File: src/rtl/fetch_unit.sv
// Instruction fetch unit: fetches one instruction at a time from instruction
// memory, holds it for the downstream stage until it has finished executing,
// then computes the next PC (sequential, branch/jump target or JALR target).
// Optional feature macro: FETCH_MISALIGN_CHK_EN -- when defined, a misaligned
// next PC sets a sticky error flag and parks the unit in HALT until reset.
module fetch_unit #(
    parameter logic [31:0] RESET_PC = 32'h0000_0000
) (
    input  logic        clk,
    input  logic        reset,
    input  logic        PCSrc,
    input  logic        Jalr,
    input  logic [31:0] PCTarget,
    input  logic [31:0] ALUResult,
    input  logic        ins_ready,
    input  logic        imem_rvalid,
    input  logic [31:0] imem_rdata,
    output logic        imem_req,
    output logic [31:0] imem_addr,
    output logic        ins_valid,
    output logic [31:0] Instr,
    output logic [6:0]  op,
    output logic [2:0]  funct3,
    output logic        funct7b5,
    output logic [31:0] PC,
    output logic [31:0] PCPlus4,
    output logic [31:0] fetch_count,
    output logic        misalign_err
);

    localparam logic [31:0] NOP_INSTR = 32'h0000_0013;

    typedef enum logic [1:0] {
        FETCH = 2'd0,
        HOLD  = 2'd1,
        HALT  = 2'd2
    } state_t;

    state_t      state_q;
    logic [31:0] pc_q;
    logic [31:0] instr_q;
    logic [31:0] count_q;
    logic        req_q;
    logic        valid_q;
    logic [31:0] target_d;
    logic [31:0] next_pc_d;

`ifdef FETCH_MISALIGN_CHK_EN
    logic        misalign_q;
`endif

    // Next-PC selection; JALR takes priority over a taken branch/jump.
    always_comb begin
        target_d = pc_q + 32'd4;
        if (Jalr) begin
            target_d = ALUResult & ~32'h0000_0001;
        end else if (PCSrc) begin
            target_d = PCTarget;
        end
`ifdef FETCH_MISALIGN_CHK_EN
        next_pc_d = target_d;
`else
        // Without the checker the low bits are simply dropped so the PC is
        // always word aligned.
        next_pc_d = target_d & ~32'h0000_0003;
`endif
    end

    // Fetch state machine with registered request/valid flags.
    always_ff @(posedge clk) begin
        if (reset) begin
            state_q    <= FETCH;
            pc_q       <= RESET_PC;
            instr_q    <= NOP_INSTR;
            count_q    <= 32'd0;
            req_q      <= 1'b1;
            valid_q    <= 1'b0;
`ifdef FETCH_MISALIGN_CHK_EN
            misalign_q <= 1'b0;
`endif
        end else begin
            case (state_q)
                FETCH: begin
                    // Single outstanding request: wait for the response,
                    // which may arrive in the same cycle as the request.
                    if (imem_rvalid) begin
                        instr_q <= imem_rdata;
                        req_q   <= 1'b0;
                        valid_q <= 1'b1;
                        state_q <= HOLD;
                    end
                end
                HOLD: begin
                    // Branch inputs are only meaningful on the handshake.
                    if (ins_ready) begin
                        pc_q    <= next_pc_d;
                        count_q <= count_q + 32'd1;
                        valid_q <= 1'b0;
`ifdef FETCH_MISALIGN_CHK_EN
                        if (next_pc_d[1:0] != 2'b00) begin
                            misalign_q <= 1'b1;
                            req_q      <= 1'b0;
                            state_q    <= HALT;
                        end else begin
                            req_q   <= 1'b1;
                            state_q <= FETCH;
                        end
`else
                        req_q   <= 1'b1;
                        state_q <= FETCH;
`endif
                    end
                end
                HALT: begin
                    // Parked until reset; nothing is requested or presented.
                    req_q   <= 1'b0;
                    valid_q <= 1'b0;
                end
                default: begin
                    req_q   <= 1'b1;
                    valid_q <= 1'b0;
                    state_q <= FETCH;
                end
            endcase
        end
    end

    // Request and valid are suppressed for as long as reset is held.
    assign imem_req    = req_q & ~reset;
    assign ins_valid   = valid_q & ~reset;
    assign imem_addr   = pc_q & ~32'h0000_0003;
    assign Instr       = instr_q;
    assign op          = instr_q[6:0];
    assign funct3      = instr_q[14:12];
    assign funct7b5    = instr_q[30];
    assign PC          = pc_q;
    assign PCPlus4     = pc_q + 32'd4;
    assign fetch_count = count_q;
`ifdef FETCH_MISALIGN_CHK_EN
    assign misalign_err = misalign_q;
`else
    assign misalign_err = 1'b0;
`endif

endmodule

File: config.mk
export PLATFORM = ihp-sg13g2
export DESIGN_NAME = fetch_unit
export DESIGN_NICKNAME = d
export VERILOG_FILES = /design/src/rtl/fetch_unit.sv
export SDC_FILE = /design/constraint.sdc
export NUM_CORES = 1
export LEC_CHECK = 0
export BUFFER_PORTS_ARGS = -buffer_cell sg13g2_buf_1
export CAP_MARGIN = 20
export CORE_MARGIN = 20
export CORE_UTILIZATION = 45
export CTS_BUF_LIST = sg13g2_buf_4
export CTS_CLUSTER_DIAMETER = 100
export DETAILED_ROUTE_END_ITERATION = 10
export GPL_ROUTABILITY_DRIVEN = 1
export PLACE_DENSITY = 0.88
export SYNTH_ARGS = -nofsm -noshare
export SYNTH_HDL_FRONTEND = slang
export SYNTH_SLANG_ARGS = --single-unit
File: constraint.sdc
create_clock -name clk -period 1.3 [get_ports clk]
set_input_delay 0.195 -clock clk [delete_from_list [all_inputs] [get_ports clk]]
set_output_delay 0.195 -clock clk [all_outputs]
set_load 0.05 [all_outputs]
==> flow_summary.rst, run 1 <==
.. list-table::
   :header-rows: 1

   * - Metric
     - Value
   * - Status
     - finished, violations left
   * - Violated checks
     - max-fanout violations, negative setup slack
   * - Total power
     - 0.00651 W
   * - Aggregate negative setup slack
     - -9320 ps
   * - Max-cap check violation count
     - 0
   * - Crit share post-route
     - 1.32
   * - Critical Path, Cell by Cell
     - nand4_1, buf_2, nor4_2, buf_1, nand4_1, xnor2_1, buf_8
   * - Grt ovf
     - 0
   * - Die height
     - 194 um
   * - Routed via count
     - 6519
   * - Clock root cell
     - buf_4
   * - Placeable core area
     - 23200 um^2
   * - Combinational power share
     - 0.174
   * - Cell type with the largest total area after synthesis
     - dfrbpq_1
   * - Critical Path AT
     - 1520 ps
   * - Max-slew headroom
     - 0.864
   * - Nets
     - 1300
   * - Overall die area
     - 37700 um^2
   * - Area share of the largest cell type after synthesis
     - 0.440
   * - Setup CP Type
     - register to output pin
   * - Uppermost layer routed
     - Metal5
   * - Share of final-layout standard cells stronger than drive strength 1
     - 0.132
   * - Post-Route WL
     - 30800 um
   * - Number of standard-cell rows in the floorplan
     - 40
   * - Power density normalized to cell area
     - 428 nW/um^2
   * - Clock buffer depth
     - 2
   * - Setup repair after global routing missed its margin
     - true
   * - First-pass GRT wire length
     - 44100 um
   * - Power spent charging and discharging nets
     - 0.00155 W
   * - Tightest Pin Transition
     - 341 ps
   * - Fraction of power spent switching nets
     - 0.237
   * - Post-synthesis cell area
     - 10700 um^2
   * - Post-DP HPWL
     - 24600 um
   * - TritonCTS clock tree
     - built
   * - Filler Cell Count
     - 1222
   * - Final estimated routing congestion in global placement
     - 0.621
   * - Largest net degree at the start of global routing
     - 17
   * - Post-Place Setup Slack
     - -75.8 ps
   * - Critical Path RT
     - 1110 ps
   * - Antenna cells
     - 0
   * - Cells after Synth
     - 732
   * - Maximum level of the CTS H-tree
     - 4
   * - Number of distinct standard cells referenced by the synthesized netlist
     - 32
   * - Number of global-route vias before repair
     - 6219
   * - Static leakage power
     - 582 nW
   * - Dominant synthesized flop cell
     - dfrbpq_1
   * - Clk pin slew, worst setup/hold paths
     - 60 ps
   * - Hold Crit Class
     - input pin to register
   * - Number of vias per cell
     - 5.39
   * - Max-fanout violation count
     - 1
   * - Number of buffers created by CTS
     - 17
   * - Antenna violations before repair
     - 0
   * - Relative contribution of sequential cells to total power
     - 0.638
   * - Clock Power Share
     - 0.187
   * - Initial Utilization
     - 0.460
   * - Clock sink count
     - 96
   * - CP max stage delay
     - 200 ps
   * - Setup crit end kind
     - output pin
   * - Post-layout min period
     - 1720 ps
   * - Horizontal die dimension
     - 194 um
   * - Starting DRT DRC Count
     - 430
   * - Most instantiated cells after synthesis
     - 101 x buf_1, 100 x nand2_1, 96 x dfrbpq_1
   * - Routed length on Metal2
     - 17000 um
   * - Detail Route Metal4 WL
     - 1710 um
   * - Count of hold-fix buffers inserted at cts
     - 0
   * - Post-route setup slack
     - -415 ps
   * - Top cells by area, synth
     - dfrbpq_1 44%, buf_1 6.9%, nand2_1 6.8%
   * - Maximum net fanout on the critical path
     - 3
   * - Max frequency
     - 0.583 GHz
   * - Internal Power
     - 0.00497 W
   * - Mean routed wirelength per cell
     - 25.4 um
   * - Number of max-slew violations in the final report
     - 0
   * - Synth Warn #
     - 1
   * - Startpoint kind of the worst setup timing path
     - register
   * - Mean area per synthesized cell
     - 14.6 um^2
   * - Library cell with the highest instance count after synthesis
     - buf_1
   * - Seq cells post-synth
     - 96
   * - Drt first pass iters
     - 5
   * - Global Route Usage Sum
     - 0.105
   * - Remaining antenna violation count after routing
     - 0
   * - Worst Clk Skew
     - 11.0 ps
   * - # Taps
     - 0
   * - DRC
     - 0
   * - Library cell appearing most often on the critical path
     - nand4_1
   * - Final hold violation count
     - 0
   * - Skew-Pair Late Insertion Delay
     - 310 ps
   * - Post-layout utilization of the core
     - 0.654
   * - Routed Metal3 length
     - 12100 um
   * - Cell with the largest stage delay on the worst path
     - dfrbpq_2
   * - Layout overhead on the synthesized area
     - 42.2%
   * - Sequential fraction of the synthesis area
     - 0.440
   * - Number of I/O port buffers
     - 264
   * - Final setup violation count
     - 40
   * - Worst ir drop on vdd
     - 13100 uV
   * - Count of pins on the block boundary
     - 276
[power by group through the flow]
| stage | clock network (W) | logic, W | registers (W) |
|---|---|---|---|
| final | 0.00122 | 0.00114 | 0.00416 |
| after global routing | 0.00137 | 0.00122 | 0.00416 |
| after CTS | 0.00126 | 0.00111 | 0.00416 |
| after detailed placement | 0 | 0.00110 | 0.00422 |
| after global placement | 0 | 0.00109 | 0.00421 |
| after floorplan | 0 | 0.000561 | 0.00439 |
[path summary, 6_finish.rpt]
check,startpoint,end,slack [ps],depth (start not counted)
max,PC[10]$_SDFFE_PP0P_,PCPlus4[31],-420,7
min,imem_rdata[5],Instr[5]$_SDFFE_PP0P_,50,3
max reg2reg,PC[10]$_SDFFE_PP0P_,PC[31]$_SDFFE_PP0P_,-170,10
min reg2reg,Instr[9]$_SDFFE_PP0P_,Instr[9]$_SDFFE_PP0P_,300,2
[critical path: cells and delay by family (launching register included)]
kind | cells | cell delay [ps]
buf+inv | 3 | 380
flops | 1 | 200
xor+xnor | 1 | 170
simple gates | 3 | 470
[cell families after synthesis]
kind of cell    Yosys count  synth area share
compound gates          136             0.129
xor+xnor                 53            0.0720
buf+inv                 131            0.0883
flops                    96             0.440
mux                      14            0.0238
other cells               2           0.00136
simple gates            300             0.246
[area by class of cell]
cell class              instances  area [um^2]  share of cell area
repair buffers                456         4050               0.266
clock inverters                14         76.2             0.00501
clock buffers                  17          247              0.0162
tie cells                     103          748              0.0492
flip-flops and latches         96         4770               0.314
multi-input cells             503         5190               0.342
inverters                      21          116             0.00764
[flip-flops by register name, indices dropped and copies added, names as in the netlist]
| register | cells |
|---|---|
| state_q | 1 |
| Instr | 32 |
| req_q | 1 |
| fetch_count | 32 |
| PC | 30 |
[layer usage]
metal	vias to the layer above	track usage
Metal5	-	0
Metal4	2	0.00251
Metal1	3352	-
Metal3	289	0.150
Metal2	2876	0.281
[through the flow]
stage / hold WS [ps] / std cells / instance area, um^2
final: 49.8 / 1210 / 15200
after global routing: 7.36 / 1210 / 15200
after CTS: 30.0 / 1180 / 14800
after detailed placement: 289 / 1125 / 14200
after global placement: 285 / 1125 / 14200
after floorplan: 289 / 833 / 11700
[repair_timing]
item                                    CTS  global route
endpoints found under the setup margin   39            61
gates resized for setup                  22            33
setup buffers                            28            46
pin swaps                                23            24
[cell usage in the layout, fill, tap and decap left out, types with 2 or more instances in the layout]
cell type	instances
buf_1	382
tiehi	96
nand2_1	95
dfrbpq_1	58
nor2_1	57
a21oi_1	53
dfrbpq_2	38
o21ai_1	38
buf_8	37
inv_1	34
nand3_1	30
buf_2	30
xor2_1	29
xnor2_1	24
buf_4	23
nand4_1	21
a22oi_1	17
mux2_1	14
nor2b_1	13
a21o_1	13
and2_1	12
a221oi_1	12
nor4_2	9
nor3_1	9
and3_1	8
tielo	7
or2_1	6
and4_1	6
nand3b_1	6
nor3_2	5
nor2_2	5
nand2_2	5
nand2b_1	4
a21oi_2	3
or4_1	3
or3_1	2
(Power assumes the default switching activity.)
==> inputs of run 2 (changes only) <==
- CORE_MARGIN: 20 -> 25
- PLACE_DENSITY: 0.88 -> 0.85
- SETUP_SLACK_MARGIN: unset -> 0.02
- clock period: 1.3 -> 2.1 ns (I/O delays scaled with it)
==> flow_summary.rst, run 2 (synthesized netlist as in run 1, its figures left out) <==
.. list-table::
   :header-rows: 1

   * - Metric
     - Value
   * - Relative contribution of sequential cells to total power
     - 0.661
   * - Clock root cell
     - buf_4
   * - Most frequent standard cell in the layout excluding fill and tap cells
     - buf_1
   * - Number of global-route vias before repair
     - 5985
   * - Nets
     - 1215
   * - Power spent charging and discharging nets
     - 0.000903 W
   * - Hold Crit Class
     - input pin to register
   * - Combinational power share
     - 0.162
   * - Metal4 global-route usage
     - 0
   * - Reg2reg setup slack
     - 530 ps
   * - Skew-Pair Late Insertion Delay
     - 300 ps
   * - Post-Route WL
     - 30600 um
   * - Maximum net fanout on the critical path
     - 6
   * - Mean routed wirelength per cell
     - 27.6 um
   * - First-pass GRT wire length
     - 44100 um
   * - Worst ir drop on vdd
     - 5590 uV
   * - Final estimated routing congestion in global placement
     - 0.596
   * - Largest net degree at the start of global routing
     - 17
   * - Final hold violation count
     - 0
   * - Tightest Pin Transition
     - 453 ps
   * - Placeable core area
     - 23200 um^2
   * - Max-slew headroom
     - 0.819
   * - Setup CP Type
     - register to output pin
   * - Overall die area
     - 41700 um^2
   * - Metal2 Track Usage GR
     - 0.248
   * - Starting DRT DRC Count
     - 335
   * - Number of buffers created by CTS
     - 17
   * - Total power
     - 0.00391 W
   * - Startpoint kind of the worst setup timing path
     - register
   * - Number of vias per cell
     - 5.51
   * - TritonCTS clock tree
     - built
   * - Routed via count
     - 6118
   * - Count of pins on the block boundary
     - 276
   * - Power density normalized to cell area
     - 284 nW/um^2
   * - Metal3 Track Usage GR
     - 0.138
   * - Count of hold-fix buffers inserted at cts
     - 0
   * - Post-layout utilization of the core
     - 0.592
   * - Critical Path AT
     - 1670 ps
   * - Static leakage power
     - 648 nW
   * - Internal Power
     - 0.00300 W
   * - Clock buffer depth
     - 2
   * - # Taps
     - 0
   * - Max-fanout violation count
     - 1
   * - Min Hold Slack
     - 181 ps
   * - Clk pin slew, worst setup/hold paths
     - 50 ps
   * - Commonest cells after routing, fill and taps aside
     - 345 x buf_1, 100 x nand2_1, 96 x tiehi
   * - Setup repair after global routing missed its margin
     - true
   * - Number of placed instances with taps included
     - 1058
   * - Post-Place Setup Slack
     - 183 ps
   * - Maximum level of the CTS H-tree
     - 4
   * - Horizontal die dimension
     - 204 um
   * - Setup crit end kind
     - output pin
   * - Post-layout min period
     - 1990 ps
   * - Max frequency
     - 0.503 GHz
   * - Crit share post-route
     - 0.947
   * - Clock Power Share
     - 0.177
   * - Worst Clk Skew
     - 7.77 ps
   * - Share of final-layout standard cells stronger than drive strength 1
     - 0.0531
   * - Final setup violation count
     - 0
   * - Status
     - finished, violations left
   * - Initial Utilization
     - 0.460
   * - Antenna cells
     - 0
   * - Critical Path RT
     - 1780 ps
   * - Number of standard-cell rows in the floorplan
     - 40
   * - Global-route layer with the greatest usage
     - Metal2
   * - Drt first pass iters
     - 5
   * - Clock sink count
     - 96
   * - Antenna violations before repair
     - 0
   * - Grt ovf
     - 0
   * - Layout overhead on the synthesized area
     - 28.5%
   * - Remaining antenna violation count after routing
     - 0
   * - Non-filler cells in the finished layout
     - 1111
   * - Max-cap check violation count
     - 0
   * - Number of max-slew violations in the final report
     - 0
   * - Number of I/O port buffers
     - 264
   * - Violated checks
     - max-fanout violations
   * - Die height
     - 204 um
   * - Global Route Usage Sum
     - 0.0936
   * - Post-DP HPWL
     - 25200 um
   * - DRC
     - 0
   * - Fraction of power spent switching nets
     - 0.231
   * - Post-route setup slack
     - 112 ps
## run 2: cell types whose count changed in the layout (fill, tap and decap cells not counted), moves of 13 or more
cell and change:
buf_2 -14, inv_1 -13, dfrbpq_2 -30, buf_1 -37, buf_8 -30, dfrbpq_1 +30
## run 2: layout make-up
type	count	area (um^2)
Clock buffer	17	247
Fill cell	1295	9480
Inverter	21	114
Multi-Input combinational cell	503	5060
Sequential cell	96	4720
Tie cell	103	748
Timing Repair Buffer	371	2860
## run 2: through the flow
step                      setup TNS (ps)  instance area, um^2
after floorplan                        0                11400
after global placement                 0                13100
after detailed placement               0                13100
after CTS                              0                13500
after global routing               -28.3                13700
final                                  0                13700
## run 2: power groups by stage
stage / Clock (W) / Sequential, W / Combinational (W)
after floorplan: 0 / 0.00271 / 0.000340
after global placement: 0 / 0.00261 / 0.000611
after detailed placement: 0 / 0.00262 / 0.000617
after CTS: 0.000711 / 0.00258 / 0.000620
after global routing: 0.000776 / 0.00259 / 0.000678
final: 0.000692 / 0.00258 / 0.000632
## run 2: worst max-delay path, cell delays in order (launching register included)
cell	delay [ps]
dfrbpq_1	260
nand4_1	130
buf_2	110
buf_2	90
nor4_2	210
nand4_1	150
buf_2	110
xnor2_1	70
buf_1	230
## run 2: final timing paths
kind | end | cells after the start | startpoint
worst min-delay path | Instr[17]$_SDFFE_PP0P_ | 3 | imem_rdata[17]
worst max register to register | fetch_count[30]$_SDFFE_PP0P_ | 5 | state_q[0]$_SDFFE_PP0P_
worst max-delay path | PCPlus4[28] | 8 | PC[9]$_SDFFE_PP0P_
worst min register to register | Instr[15]$_SDFFE_PP0P_ | 2 | Instr[15]$_SDFFE_PP0P_
## run 2: per-layer routing
| layer | wire (um) | up-vias |
|---|---|---|
| Metal4 | 1250 | 0 |
| Metal3 | 12600 | 206 |
| Metal2 | 16800 | 2744 |
| Metal5 | 0 | - |
| Metal1 | - | 3168 |
## run 2: repair_timing
item | 4_1_cts | 5_1_grt
resized for setup | 8 | 16
setup buffers | 7 | 29
pin swaps | 5 | 11
endpoints found under the setup margin | 16 | 20
cloned | 0 | 0
==> inputs of run 3 (changes only) <==
--- a/config.mk
+++ b/config.mk
@@ -10,3 +10,3 @@
 export CORE_MARGIN = 25
-export CORE_UTILIZATION = 45
+export CORE_UTILIZATION = 30
 export CTS_BUF_LIST = sg13g2_buf_4
@@ -15,3 +15,3 @@
 export GPL_ROUTABILITY_DRIVEN = 1
-export PLACE_DENSITY = 0.85
+export PLACE_DENSITY = 0.63
 export SETUP_SLACK_MARGIN = 0.02
==> constraint.sdc (replaced) <==
create_clock -name clk -period 2.1 [get_ports clk]
set_input_delay 0.105 -clock clk [delete_from_list [all_inputs] [get_ports clk]]
set_output_delay 0.105 -clock clk [all_outputs]
set_load 0.05 [all_outputs]
==> flow_summary.rst, run 3 (synthesized netlist as in run 1, its figures left out) <==
.. list-table::
   :header-rows: 1

   * - Metric
     - Value
   * - Status
     - finished, violations left
   * - Violated checks
     - max-fanout violations
   * - Max-cap check violation count
     - 0
   * - Fraction of power spent switching nets
     - 0.237
   * - Placeable core area
     - 34900 um^2
   * - Combinational power share
     - 0.166
   * - Tightest Pin Transition
     - 459 ps
   * - Library cell appearing most often on the critical path
     - buf_1
   * - Global Route Usage Sum
     - 0.0726
   * - Number of global-route vias before repair
     - 6038
   * - Clk pin slew, worst setup/hold paths
     - 50 ps
   * - Post-Place Setup Slack
     - 262 ps
   * - Post-route setup slack
     - 147 ps
   * - TritonCTS clock tree
     - built
   * - Initial Utilization
     - 0.307
   * - Crit share post-route
     - 0.930
   * - Worst Clk Skew
     - 8.93 ps
   * - Critical Path RT
     - 2000 ps
   * - Die height
     - 239 um
   * - Grt ovf
     - 0
   * - Mean routed wirelength per cell
     - 28.6 um
   * - Maximum net fanout on the critical path
     - 7
   * - Share of final-layout standard cells stronger than drive strength 1
     - 0.0277
   * - Final setup violation count
     - 0
   * - # Taps
     - 0
   * - Remaining antenna violation count after routing
     - 0
   * - Overall die area
     - 57000 um^2
   * - Placed cell area
     - 13000 um^2
   * - Final estimated routing congestion in global placement
     - 0.574
   * - Drt first pass iters
     - 5
   * - Internal Power
     - 0.00303 W
   * - Post-DP HPWL
     - 26500 um
   * - Commonest cells after routing, fill and taps aside
     - 334 x buf_1, 100 x nand2_1, 96 x dfrbpq_1, 96 x tiehi, 62 x nor2_1
   * - Final hold violation count
     - 0
   * - Static leakage power
     - 1350 nW
   * - Max frequency
     - 0.512 GHz
   * - Maximum level of the CTS H-tree
     - 4
   * - Aggregate negative setup slack
     - 0 ps
   * - Number of vias per cell
     - 5.50
   * - Number of standard-cell rows in the floorplan
     - 49
   * - Area of all placed cells without fillers
     - 14000 um^2
   * - Power spent charging and discharging nets
     - 0.000942 W
   * - Post-layout min period
     - 1950 ps
   * - Startpoint kind of the worst setup timing path
     - register
   * - Filler Cell Count
     - 2248
   * - Power density normalized to cell area
     - 284 nW/um^2
   * - Hold Crit Class
     - input pin to register
   * - Routed via count
     - 6167
   * - Largest net degree at the start of global routing
     - 17
   * - Layout overhead on the synthesized area
     - 31.0%
   * - Critical Path AT
     - 1850 ps
   * - Antenna cells
     - 0
   * - Post-Route WL
     - 32100 um
   * - Clock sink count
     - 96
   * - Number of I/O port buffers
     - 264
   * - Worst ir drop on vdd
     - 2560 uV
   * - Clock buffer depth
     - 2
   * - Antenna violations before repair
     - 0
   * - Starting DRT DRC Count
     - 454
   * - Setup repair after global routing missed its margin
     - true
   * - Skew-Pair Late Insertion Delay
     - 300 ps
   * - Max-slew headroom
     - 0.817
   * - Critical Path, Cell by Cell
     - nand4_1, buf_1, nor2_1, and4_1, xor2_1, buf_1
   * - Number of buffers created by CTS
     - 17
   * - CP max stage delay
     - 270 ps
   * - Max-fanout violation count
     - 1
   * - Most frequent standard cell in the layout excluding fill and tap cells
     - buf_1
   * - Cell with the largest stage delay on the worst path
     - dfrbpq_1
   * - Setup crit end kind
     - output pin
   * - Setup CP Type
     - register to output pin
   * - Count of pins on the block boundary
     - 276
   * - Horizontal die dimension
     - 239 um
   * - Relative contribution of sequential cells to total power
     - 0.651
   * - DRC
     - 0
   * - Number of max-slew violations in the final report
     - 0
   * - Nets
     - 1225
   * - Clock Power Share
     - 0.183
   * - First-pass GRT wire length
     - 46900 um
   * - Clock root cell
     - buf_4
-- run 3: cell types whose count changed in the layout (fill, tap and decap cells not counted), moves of 5 or more --
cell,previous run,this run
dfrbpq_2,8,0
buf_8,7,2
buf_1,345,334
dfrbpq_1,88,96
dlygate4sd3_1,0,37
buf_2,16,8
-- run 3: worst paths after layout --
check                                       startpoint                     end  slack (ps)  cells after the start
worst max-delay path                PC[3]$_SDFFE_PP0P_             PCPlus4[22]         150                      6
worst min-delay path                      ALUResult[6]      PC[6]$_SDFFE_PP0P_          30                      3
worst max register to register      PC[3]$_SDFFE_PP0P_     PC[28]$_SDFFE_PP0P_         240                     10
worst min register to register  Instr[15]$_SDFFE_PP0P_  Instr[15]$_SDFFE_PP0P_         300                      2
-- run 3: repair_timing --
item | CTS | global route
endpoints found under the hold margin | 35 | 2
setup buffers | 3 | 11
resized for setup | 0 | 3
hold buffers | 35 | 2
setup endpoints to repair | 9 | 10
pin swaps | 1 | 4
-- run 3: power groups by stage --
stage	clock network [W]	registers, W	logic [W]
2_1_floorplan	0	0.00271	0.000340
3_3_place_gp	0	0.00262	0.000614
3_5_place_dp	0	0.00262	0.000615
4_1_cts	0.000778	0.00258	0.000657
5_1_grt	0.000844	0.00259	0.000710
6_report	0.000728	0.00258	0.000657
-- run 3: stage by stage --
step	util	hold WS, ps	total power [W]	std cells
2_1_floorplan	-	211	0.00305	833
3_3_place_gp	0.374	272	0.00323	1053
3_5_place_dp	0.374	275	0.00324	1053
4_1_cts	0.398	1.85	0.00402	1108
5_1_grt	0.402	16.0	0.00414	1121
6_report	0.402	33.0	0.00397	1121
-- run 3: cell type report --
class / count / area (um^2) / share of cell area
Multi-Input combinational cell: 503 / 5040 / 0.360
Sequential cell: 96 / 4700 / 0.336
Timing Repair Buffer: 381 / 3150 / 0.225
Tie cell: 103 / 748 / 0.0534
Clock buffer: 17 / 247 / 0.0176
Inverter: 21 / 114 / 0.00816
-- run 3: metal layers --
layer,vias up,part of all wire,wire length [um],track usage
Metal5,-,0,0,0
Metal1,3185,-,-,-
Metal3,143,0.42,13600,0.111
Metal4,0,0.035,1120,0.00270
Metal2,2839,0.54,17400,0.184
-- run 3: critical path, delay by kind of cell, from the launching register on --
family,cells,cell delay [ps]
AND/OR/NAND/NOR,3,720
buffers and inverters,2,460
flip-flops,1,270
XOR/XNOR,1,110
